--- config.mk ---
export PLATFORM = asap7
export DESIGN_NAME = fpu_tile_host_seq
export DESIGN_NICKNAME = d
export VERILOG_FILES = /design/src/rtl/fpu_tile_host_seq.sv
export SDC_FILE = /design/constraint.sdc
export NUM_CORES = 1
export LEC_CHECK = 0
export ABC_AREA = 1
export BUFFER_PORTS_ARGS = -buffer_cell BUFx2_ASAP7_75t_R
export CAP_MARGIN = 5
export CORE_MARGIN = 0.5
export CORE_UTILIZATION = 54
export CORNER = TC
export CTS_CLUSTER_DIAMETER = 25
export DETAILED_ROUTE_END_ITERATION = 7
export HOLD_SLACK_MARGIN = 12.0
export PLACE_DENSITY = 0.85
export REMOVE_ABC_BUFFERS = 1
export SLEW_MARGIN = 20
export SYNTH_ARGS = -nofsm -noshare
export SYNTH_HDL_FRONTEND = slang
export SYNTH_SLANG_ARGS = --single-unit
--- constraint.sdc ---
# times in ps, capacitances in fF
create_clock -name clk -period 436 [get_ports clk]
set_clock_uncertainty 20 [all_clocks]
set_input_delay 87.2 -clock clk [delete_from_list [all_inputs] [get_ports clk]]
set_output_delay 87.2 -clock clk [all_outputs]
set_load 5 [all_outputs]
--- src/rtl/fpu_tile_host_seq.sv ---
// fpu_tile_host_seq: initiator-side sequencer for the FPU IP tile register interface.
// It takes an add/sub command, loads data_reg_a/data_reg_b and raises the start bit in csr_in.
// It then waits for the tile's csr_out write and returns data_reg_c plus the status flags.
// Only one operation is in flight at a time.
//
// Ports:
//   clk, arst_n                          clock, asynchronous active-low reset
//   cmd_valid/cmd_ready/cmd_op/cmd_a/b   command stream (op 0 = add, 1 = sub)
//   rsp_valid/rsp_ready/rsp_data/flags   response stream (flags = csr_out[7:0])
//   csr_in, csr_in_re                    tile control word (bit15 start, bit4 op), tile read pulse
//   data_reg_a, data_reg_b               operands to the tile
//   csr_out, csr_out_we, data_reg_c      tile status word, write strobe, result
//   stray_err                            sticky: tile write seen while not awaiting one
//
// Optional feature: define FPU_HOST_TIMEOUT_EN to enable the watchdog.
// The watchdog returns a quiet NaN with flags 0x80 after TIMEOUT_CYCLES cycles
// without the awaited strobe.
module fpu_tile_host_seq #(
  parameter int unsigned CSR_IN_WIDTH   = 16,
  parameter int unsigned CSR_OUT_WIDTH  = 16,
  parameter int unsigned REG_WIDTH      = 32,
  parameter int unsigned TIMEOUT_CYCLES = 256
) (
  input  logic                     clk,
  input  logic                     arst_n,
  input  logic                     cmd_valid,
  output logic                     cmd_ready,
  input  logic                     cmd_op,
  input  logic [REG_WIDTH-1:0]     cmd_a,
  input  logic [REG_WIDTH-1:0]     cmd_b,
  output logic                     rsp_valid,
  input  logic                     rsp_ready,
  output logic [REG_WIDTH-1:0]     rsp_data,
  output logic [7:0]               rsp_flags,
  output logic [CSR_IN_WIDTH-1:0]  csr_in,
  input  logic                     csr_in_re,
  output logic [REG_WIDTH-1:0]     data_reg_a,
  output logic [REG_WIDTH-1:0]     data_reg_b,
  input  logic [CSR_OUT_WIDTH-1:0] csr_out,
  input  logic                     csr_out_we,
  input  logic [REG_WIDTH-1:0]     data_reg_c,
  output logic                     stray_err
);

  localparam int unsigned START_BIT = 15;
  localparam int unsigned OP_BIT    = 4;
  localparam int unsigned FLAG_W    = 8;

  typedef enum logic [1:0] {S_IDLE, S_ISSUE, S_WAIT, S_RESP} state_t;

  state_t state;

  // Only the low status byte is forwarded to the response stream.
  logic unused_csr_out_hi;
  assign unused_csr_out_hi = ^csr_out[CSR_OUT_WIDTH-1:FLAG_W];

  // Control word with the start bit set and the requested op; all other bits zero.
  function automatic logic [CSR_IN_WIDTH-1:0] start_word(input logic op);
    logic [CSR_IN_WIDTH-1:0] w;
    w            = '0;
    w[START_BIT] = 1'b1;
    w[OP_BIT]    = op;
    return w;
  endfunction

`ifdef FPU_HOST_TIMEOUT_EN
  localparam int unsigned CNT_W = (TIMEOUT_CYCLES > 1) ? $clog2(TIMEOUT_CYCLES) : 1;
  localparam logic [REG_WIDTH-1:0] QNAN = REG_WIDTH'(32'h7FC0_0000);

  logic [CNT_W-1:0] tmo_cnt;
  logic             tmo_hit;
  assign tmo_hit = (tmo_cnt == CNT_W'(TIMEOUT_CYCLES - 1));
`else
  logic unused_timeout;
  assign unused_timeout = ^TIMEOUT_CYCLES;
`endif

  // Sequencer FSM with registered outputs.
  always_ff @(posedge clk or negedge arst_n) begin
    if (!arst_n) begin
      state      <= S_IDLE;
      cmd_ready  <= 1'b0;
      rsp_valid  <= 1'b0;
      rsp_data   <= '0;
      rsp_flags  <= '0;
      csr_in     <= '0;
      data_reg_a <= '0;
      data_reg_b <= '0;
      stray_err  <= 1'b0;
`ifdef FPU_HOST_TIMEOUT_EN
      tmo_cnt    <= '0;
`endif
    end else begin
      case (state)
        S_IDLE: begin
          if (csr_out_we) stray_err <= 1'b1;
          if (cmd_valid && cmd_ready) begin
            data_reg_a <= cmd_a;
            data_reg_b <= cmd_b;
            csr_in     <= start_word(cmd_op);
            cmd_ready  <= 1'b0;
            state      <= S_ISSUE;
`ifdef FPU_HOST_TIMEOUT_EN
            tmo_cnt    <= '0;
`endif
          end else begin
            cmd_ready <= 1'b1;
          end
        end

        // A result write wins over the read pulse: go straight to RESP.
        S_ISSUE: begin
          if (csr_out_we) begin
            csr_in    <= '0;
            rsp_data  <= data_reg_c;
            rsp_flags <= csr_out[FLAG_W-1:0];
            rsp_valid <= 1'b1;
            state     <= S_RESP;
          end else if (csr_in_re) begin
            csr_in <= '0;
            state  <= S_WAIT;
`ifdef FPU_HOST_TIMEOUT_EN
            tmo_cnt <= '0;
          end else if (tmo_hit) begin
            csr_in    <= '0;
            rsp_data  <= QNAN;
            rsp_flags <= 8'h80;
            rsp_valid <= 1'b1;
            state     <= S_RESP;
          end else begin
            tmo_cnt <= tmo_cnt + CNT_W'(1);
`endif
          end
        end

        S_WAIT: begin
          if (csr_out_we) begin
            rsp_data  <= data_reg_c;
            rsp_flags <= csr_out[FLAG_W-1:0];
            rsp_valid <= 1'b1;
            state     <= S_RESP;
`ifdef FPU_HOST_TIMEOUT_EN
          end else if (tmo_hit) begin
            rsp_data  <= QNAN;
            rsp_flags <= 8'h80;
            rsp_valid <= 1'b1;
            state     <= S_RESP;
          end else begin
            tmo_cnt <= tmo_cnt + CNT_W'(1);
`endif
          end
        end

        // Hold the response until consumed; cmd_ready returns from IDLE a cycle later.
        S_RESP: begin
          if (csr_out_we) stray_err <= 1'b1;
          if (rsp_ready) begin
            rsp_valid <= 1'b0;
            state     <= S_IDLE;
          end
        end

        default: state <= S_IDLE;
      endcase
    end
  end

endmodule

==> impl_metrics.yaml, run 1 <==
status:
  status: "complete, no violations"
drt:
  initialDrtViolationCount: 103
  firstDrtPassIters: 4
  wire_per_inst_um: 1.62
  ant_nets: 0
  drc: 0
  avgViaCountPerCell: 6.07
  vias: 5606
  drt_wl_total_mm: 1.50
synth:
  ys_seq_area_share_pct: 54.8
  ys.flop_type: "DFFASRHQNx1"
  synth_area_leaders: "DFFASRHQNx1 55%, AO21x1 7.6%, AND3x1 7.4%"
  syn_inst: 513
  yosysTopAreaCellShare_pct: 54.8
  ys_warn_count: 1
  synth.largest_area_cell: "DFFASRHQNx1"
  yosysUniqueCellTypes: 25
  synthesis.area_sq_um: 76.8
  syn_area_per_cell_sq_um: 0.150
  ys_ff_latch: 111
  async_reset_ff_share_pct: 100
final_layout:
  fin_nets: 949
  final_core_util_pct: 70.2
  area_delta_synth_final_pct: 28.9
  multiInputGateArea_sq_um: 24.9
  layout.cells.most_common_list: "221 x BUFx2, 114 x INVx1, 111 x DFFASRHQNx1, 111 x TIEHIx1, 66 x AO21x1"
  antenna_cells: 0
  regArea_sq_um: 42.1
  n_fill_cell: 678
  final_common_cell: "BUFx2"
  drive_gt1_share_pct: 34.9
  final_area_sq_um: 99.1
power:
  power_density_nw_per_um2: 16000
  peakVddDrop_v: 0.00550
  p_total_w: 0.00158
  p_leak_nw: 64.1
grt:
  grt_first_pass_wirelength_mm: 2.41
  grt_usage_pct: 11.2
  first_global_vias: 5316
  overflow: 0
  grt_start_max_net_pins: 67
sta:
  worstMarginPinSlew_ps: 216
  worst_slack_ps: 96.1
  setup_viol: 0
  timing.slew.headroom_pct: 32.4
  rsz0062_at_grt: "false"
  clock.fmax_mhz: 2940
  drv_slew: 0
  hold_viol_final: 0
  finalCritPeriodShare_pct: 78.0
  fin_crit_ps: 340
worst_setup_path:
  critical_path_class: "register to register"
  cp_max_fo: 64
  start_kind: "register"
  required_ps: 465
  end_kind: "register"
  crit_arrival_ps: 369
clock_tree:
  clk_transition_reported_paths_ps: 28
  htreeDepth: 3
  cts_buffer_depth: 2
  cts_root_buffer: "BUFx4"
  clk_latency_ps: 66
  clock-sinks: 111
  cts_tree: "done"
  ctsHoldBuffers: 0
  numCtsBuffers: 9
  cts_resized: 0
  cts_setup_buffers: 0
place:
  dpl_cell_area_sq_um: 97.2
  dpl_worst_slack_ps: 112
  place.gp.congestion: 0.573
  hpwl_mm: 1.15
  port_buffers: 219
floorplan:
  die_h_um: 12.9
  core_sq_um: 141
  dieArea_sq_um: 167
  dieWidth_um: 12.9
  start_util_pct: 54.4
  rows: 44
  pin_count: 242
hold_path:
  hold_class: "primary input to register"
flow_run:
  drv_cap: 0
[stage by stage]
stage / setup TNS (ps) / std cells / hold WS, ps
after detailed placement: 0 / 907 / 37.6
after global placement: 0 / 907 / 36.5
after floorplan: -24488 / 591 / 34.9
final: 0 / 923 / 16.6
after global routing: 0 / 923 / 12.1
after CTS: 0 / 923 / 15.0
[kinds of logic after synthesis]
group | count (synthesis) | share of synthesized area (%)
other | 2 | 0.114
and+or+nand+nor | 123 | 17.4
DFF | 111 | 54.8
AOI/OAI and AO/OA | 115 | 15.0
buffers and inverters | 162 | 12.8
[area by class of cell]
class                   instances  area share (%)
clock buffers                  15            1.77
multi-input cells             238            25.1
flip-flops and latches        111            42.5
inverters                     117            5.28
tie cells                     125            5.52
clock inverters                 1          0.0883
repair buffers                228            17.2
well taps                      88            2.59
[synthesized netlist by cell type, types with 2 or more instances]
cell and n:
AND3x1 65, AO21x1 67, AOI21x1 40, BUFx12f 4, BUFx2 23, BUFx3 11
BUFx4f 5, BUFx6f 2, DFFASRHQNx1 111, INVx1 114, NAND2x1 6, NAND2x2 2
NOR2x1 7, NOR2x2 39, NOR3x1 2, OAI21x1 5, OAI22x1 2
[power by group]
group	internal [W]	switching, W	total, W
logic	0.000285	0.000563	0.000848
registers	0.000491	0.0000773	0.000569
clock network	0.0000739	0.0000916	0.000165
[state kept, by name (all words and copies together), names as in the netlist]
name	flops
cmd_ready	1
csr_in	2
data_reg_a	32
data_reg_b	32
rsp_data	32
rsp_flags	8
rsp_valid	1
state	2
stray_err	1
[final timing paths]
path / from / endpoint / slack (ps) / cells past startpoint
min in group asynchronous: arst_n / rsp_data[2] / 17 / 1
hold / removal: data_reg_c[13] / rsp_data[13] / 17 / 3
max in group asynchronous: arst_n / rsp_flags[4] / 243 / 2
setup reg to reg: state[1] / data_reg_b[25] / 96 / 5
hold reg to reg: csr_in[15] / csr_in[15] / 36 / 1
setup / recovery: state[1] / data_reg_b[25] / 96 / 5
[critical path: stages (launching register included)]
cell and delay (ps):
DFFASRHQNx1 103, NAND2x2 26, INVx2 14, BUFx3 59
AND3x1 46, AO21x1 18
[per-layer routing]
layer,share of wire (%),global-route usage (%),wire [um]
M2,33,26.5,494
M5,4.7,4.38,70
M7,0,0,0
M3,45,20.3,680
M6,0,0,0
M4,17,4.63,252
No activity file was read; power rests on OpenSTA's default activity.
==> run 2, diff against run 1 <==
CORE_UTILIZATION = 45   (was 54)
PLACE_DENSITY = 0.76   (was 0.85)
clock period = 310 ps   (was 436 ps; I/O delays follow)
==> run 2 against run 1 <==
Effect of this change: wire length grew 14%; combinational power grew 49%; non-clock buffer count grew 157; utilization shrank 4.3 points; sequential power grew 38%; clock power grew 31%.
==> impl_metrics.yaml, run 2 (synthesized netlist as in run 1, its figures left out) <==
grt:
  first_global_vias: 5990
  grt_first_pass_wirelength_mm: 2.74
  grt_start_max_net_pins: 65
  overflow: 0
  grt_usage_pct: 10.7
hold_path:
  hold_class: "primary input to register"
place:
  hpwl_mm: 1.13
  place.gp.congestion: 0.562
  dpl_worst_slack_ps: 4.54
  dp.cells: 919
  port_buffers: 219
clock_tree:
  htreeDepth: 3
  cts_root_buffer: "BUFx4"
  clk_latency_ps: 67
  numCtsBuffers: 9
  cts_buffer_depth: 2
  clock-sinks: 111
  clk_transition_reported_paths_ps: 32
  cts_tree: "done"
  cts_resized: 0
drt:
  wire_per_inst_um: 1.58
  firstDrtPassIters: 4
  vias: 6326
  drt_wl_total_mm: 1.71
  initialDrtViolationCount: 164
  avgViaCountPerCell: 5.81
  ant_nets: 0
  drc: 0
sta:
  rsz0062_at_grt: "false"
  clock.fmax_mhz: 3330
  worstMarginPinSlew_ps: 167
  setup_viol: 0
  fin_hold_ws_ps: 18.6
  timing.slew.headroom_pct: 47.8
  worst_slack_ps: 9.60
  hold_viol_final: 0
  drv_slew: 0
  finalCritPeriodShare_pct: 96.9
  fin_crit_ps: 300
final_layout:
  regArea_sq_um: 42.1
  layout.cells.most_common_list: "370 x BUFx2, 114 x INVx1, 111 x DFFASRHQNx1, 111 x TIEHIx1, 66 x AO21x1"
  fin_nets: 1106
  area_delta_synth_final_pct: 44.7
  fin_cells: 1088
  n_fill_cell: 795
  final_common_cell: "BUFx2"
  drive_gt1_share_pct: 45.2
  antenna_cells: 0
  multiInputGateArea_sq_um: 24.9
  largestRegisters: "data_reg_a (32), data_reg_b (32), rsp_data (32)"
worst_setup_path:
  slowest_stage: "DFFASRHQNx1"
  crit_arrival_ps: 329
  critical_path_class: "register to register"
  cp_max_fo: 64
  start_kind: "register"
  required_ps: 339
  end_kind: "register"
  slowest_delay_ps: 59
  cp_cell_sequence: "BUFx3 -> NAND2x2 -> INVx2 -> BUFx6f -> AND3x1 -> AO21x1"
floorplan:
  die_h_um: 14.1
  pin_count: 242
  core_sq_um: 169
  dieWidth_um: 14.1
  dieArea_sq_um: 198
  start_util_pct: 45.6
  rows: 48
power:
  peakVddDrop_v: 0.00848
  p_total_w: 0.00227
  power_density_nw_per_um2: 20400
  p_leak_nw: 75.6
status:
  status: "complete, no violations"
flow_run:
  drv_cap: 0
-- run 2: power breakdown --
part / switching (W) / internal [W]
logic: 0.000821 / 0.000441
clock network: 0.000142 / 0.0000737
registers: 0.0000965 / 0.000690
-- run 2: path summary, 6_finish.rpt --
path,from,to,slack (ps),depth (start not counted)
max,state[1],data_reg_b[17],10,6
min,cmd_b[18],data_reg_b[18],19,4
max reg2reg,state[1],data_reg_b[17],10,6
min reg2reg,rsp_flags[2],rsp_flags[2],35,1
max in group asynchronous,arst_n,rsp_data[21],196,4
min in group asynchronous,arst_n,data_reg_b[7],23,4
-- run 2: stage by stage --
stage / util (%) / cell area, sq um / setup TNS (ps)
2_1_floorplan: - / 77.7 / -36446
3_3_place_gp: 58.2 / 98.2 / 0
3_5_place_dp: 58.2 / 98.2 / 0
4_1_cts: 65.9 / 111 / 0
5_1_grt: 65.9 / 111 / 0
6_report: 65.9 / 111 / 0
-- run 2: layer usage --
metal / GRT usage (%) / routed length (um) / up-vias
M7: 0 / 0 / -
M6: 0 / 0 / 0
M5: 2.95 / 59 / 0
M4: 4.15 / 261 / 100
M3: 20.8 / 808 / 558
M2: 24.9 / 585 / 3282
M1: - / - / 2386
-- run 2: layout make-up --
type,instances,share of cell area [%]
tie cells,125,4.92
well taps,96,2.52
clock buffers,10,0.983
multi-input cells,238,22.4
repair buffers,385,26.0
clock inverters,6,0.655
inverters,117,4.71
flip-flops and latches,111,37.8
-- run 2: worst max-delay path: cells and delay by family (launching register included) --
family	cells	cell delay, ps
buf+inv	3	72
compound gates	1	19
flops	1	59
simple gates	2	62
-- run 2: timing repair --
action | 4_1_cts | 5_1_grt
hold endpoints to repair | 134 | 0
setup buffers | 0 | 1
setup endpoints to repair | 0 | 24
hold buffers | 152 | 0
==> run 3, diff against run 2 <==
CORE_UTILIZATION = 40   (was 45)
PLACE_DENSITY = 0.69   (was 0.76)
==> run 3 against run 2 <==
Effect of this change: the run now ends with negative setup slack unresolved; sequential share of layout area shrank 0.35 points; non-clock buffer count is 9 higher; flip-flop and latch count did not move; wire length increased by 2.2%; largest power group unchanged; highest routed layer unchanged.
==> impl_metrics.yaml, run 3 (synthesized netlist as in run 1, its figures left out) <==
clock_tree:
  cts_root_buffer: "BUFx4"
  clock-sinks: 111
  htreeDepth: 3
  cts_buffer_depth: 2
  cts_tree: "done"
  cts_resized: 0
  clk_latency_ps: 67
  numCtsBuffers: 9
  clk_transition_reported_paths_ps: 34
final_layout:
  multiInputGateArea_sq_um: 24.9
  antenna_cells: 0
  drive_gt1_share_pct: 45.7
  layout.cells.most_common_list: "375 x BUFx2, 114 x INVx1, 111 x DFFASRHQNx1, 111 x TIEHIx1, 66 x AO21x1"
  largestRegisters: "data_reg_a (32), data_reg_b (32), rsp_data (32)"
  final_area_sq_um: 112
  fin_cells: 1103
  regArea_sq_um: 42.1
  final_common_cell: "BUFx2"
  n_fill_cell: 958
  area_delta_synth_final_pct: 46.1
  fin_nets: 1115
grt:
  grt_first_pass_wirelength_mm: 2.90
  first_global_vias: 6102
  grt_usage_pct: 9.90
  grt_start_max_net_pins: 68
  overflow: 0
power:
  power_density_nw_per_um2: 20400
  p_comb_share_pct: 55.9
  p_int_w: 0.00122
  peakVddDrop_v: 0.00565
  clkPwrFrac_pct: 9.5
  p_total_w: 0.00229
  p_leak_nw: 76.9
  power_frac_seq_pct: 34.6
  netSwitchingFraction_pct: 46.8
  switching_power_w: 0.00107
place:
  place.gp.congestion: 0.561
  dp.cells: 926
  dpl_cell_area_sq_um: 98.6
  hpwl_mm: 1.15
  port_buffers: 219
worst_setup_path:
  critical_path_class: "register to register"
  cp_cell_sequence: "BUFx3 -> NAND2x2 -> INVx2 -> BUFx6f -> AND3x1 -> AO21x1"
  slowest_delay_ps: 78
  start_kind: "register"
  required_ps: 339
  end_kind: "register"
  slowest_stage: "DFFASRHQNx1"
  cp_max_fo: 64
  crit_arrival_ps: 348
status:
  status: "finished, violations left"
  violations: "negative setup slack"
sta:
  timing.slew.headroom_pct: 40.6
  fin_crit_ps: 319
  setup_viol: 19
  tns_ps: -83.6
  rsz0062_at_grt: "false"
  worstMarginPinSlew_ps: 190
  drv_slew: 0
  clock.fmax_mhz: 3130
  hold_viol_final: 0
  worst_slack_ps: -9.39
  fin_hold_ws_ps: 17.2
  finalCritPeriodShare_pct: 103
drt:
  wire_per_inst_um: 1.59
  firstDrtPassIters: 3
  wl_m3_um: 821
  m4_length_um: 225
  wl_m2_um: 643
  ant_nets: 0
  initialDrtViolationCount: 208
  avgViaCountPerCell: 5.70
  vias: 6288
  drc: 0
  drt_wl_total_mm: 1.75
floorplan:
  dieArea_sq_um: 221
  rows: 51
  core_sq_um: 190
  pin_count: 242
  start_util_pct: 40.5
  die_h_um: 14.9
  dieWidth_um: 14.9
flow_run:
  drv_cap: 0
hold_path:
  hold_class: "primary input to async pin"
## run 3: cell types whose count changed in the layout (fill, tap and decap cells not counted), sizes merged
cell and delta:
BUF +8, INV +1
## run 3: path summary, 6_finish.rpt
kind / start / endpoint / slack, ps / depth (start not counted)
max: state[0] / data_reg_b[21] / -9 / 6
min: arst_n / rsp_data[6] / 17 / 4
max reg2reg: state[0] / data_reg_b[21] / -9 / 6
min reg2reg: csr_in[4] / csr_in[4] / 35 / 1
max in group asynchronous: arst_n / data_reg_a[29] / 200 / 4
min in group clk: cmd_a[8] / data_reg_a[8] / 17 / 4
## run 3: final cells by class
cell class | instances | share of cell area (%)
Sequential cell | 111 | 37.5
Timing Repair Buffer | 394 | 26.6
Multi-Input combinational cell | 238 | 22.2
Tie cell | 125 | 4.87
Inverter | 117 | 4.66
Tap cell | 102 | 2.65
Clock buffer | 9 | 0.818
Clock inverter | 7 | 0.792
## run 3: power by group through the flow
stage | Combinational, W | Sequential [W] | Clock (W)
floorplan | 0.000882 | 0.000798 | 0
global placement | 0.00121 | 0.000806 | 0
detailed placement | 0.00122 | 0.000811 | 0
CTS | 0.00126 | 0.000795 | 0.000223
global route | 0.00133 | 0.000802 | 0.000234
finish | 0.00128 | 0.000790 | 0.000218
## run 3: worst max-delay path, delay by kind of cell, from the launching register on
| family | cells | cell delay (ps) |
|---|---|---|
| AND/OR/NAND/NOR | 2 | 58 |
| buffers and inverters | 3 | 66 |
| AO/OA/AOI/OAI | 1 | 19 |
| flip-flops | 1 | 78 |
## run 3: stage by stage
stage	setup slack [ps]	utilization [%]
final	-9.39	59.2
after global routing	0.668	59.2
after global placement	-1.45	52.0
after floorplan	-495	-
after CTS	1.83	58.9
after detailed placement	-3.54	52.0
## run 3: routing by layer
layer / share of wire [%] / vias to the layer above / GRT usage (%)
M3: 47 / 460 / 18.7
M4: 13 / 99 / 3.97
M2: 37 / 3325 / 23.2
M1: - / 2404 / -
M6: 0 / 0 / 0
M5: 3.4 / 0 / 3.17
M7: 0 / - / 0
## run 3: timing repair
action | CTS | global route
setup buffers | 2 | 2
hold buffers | 152 | 5
endpoints found under the hold margin | 119 | 5
endpoints found under the setup margin | 10 | 55
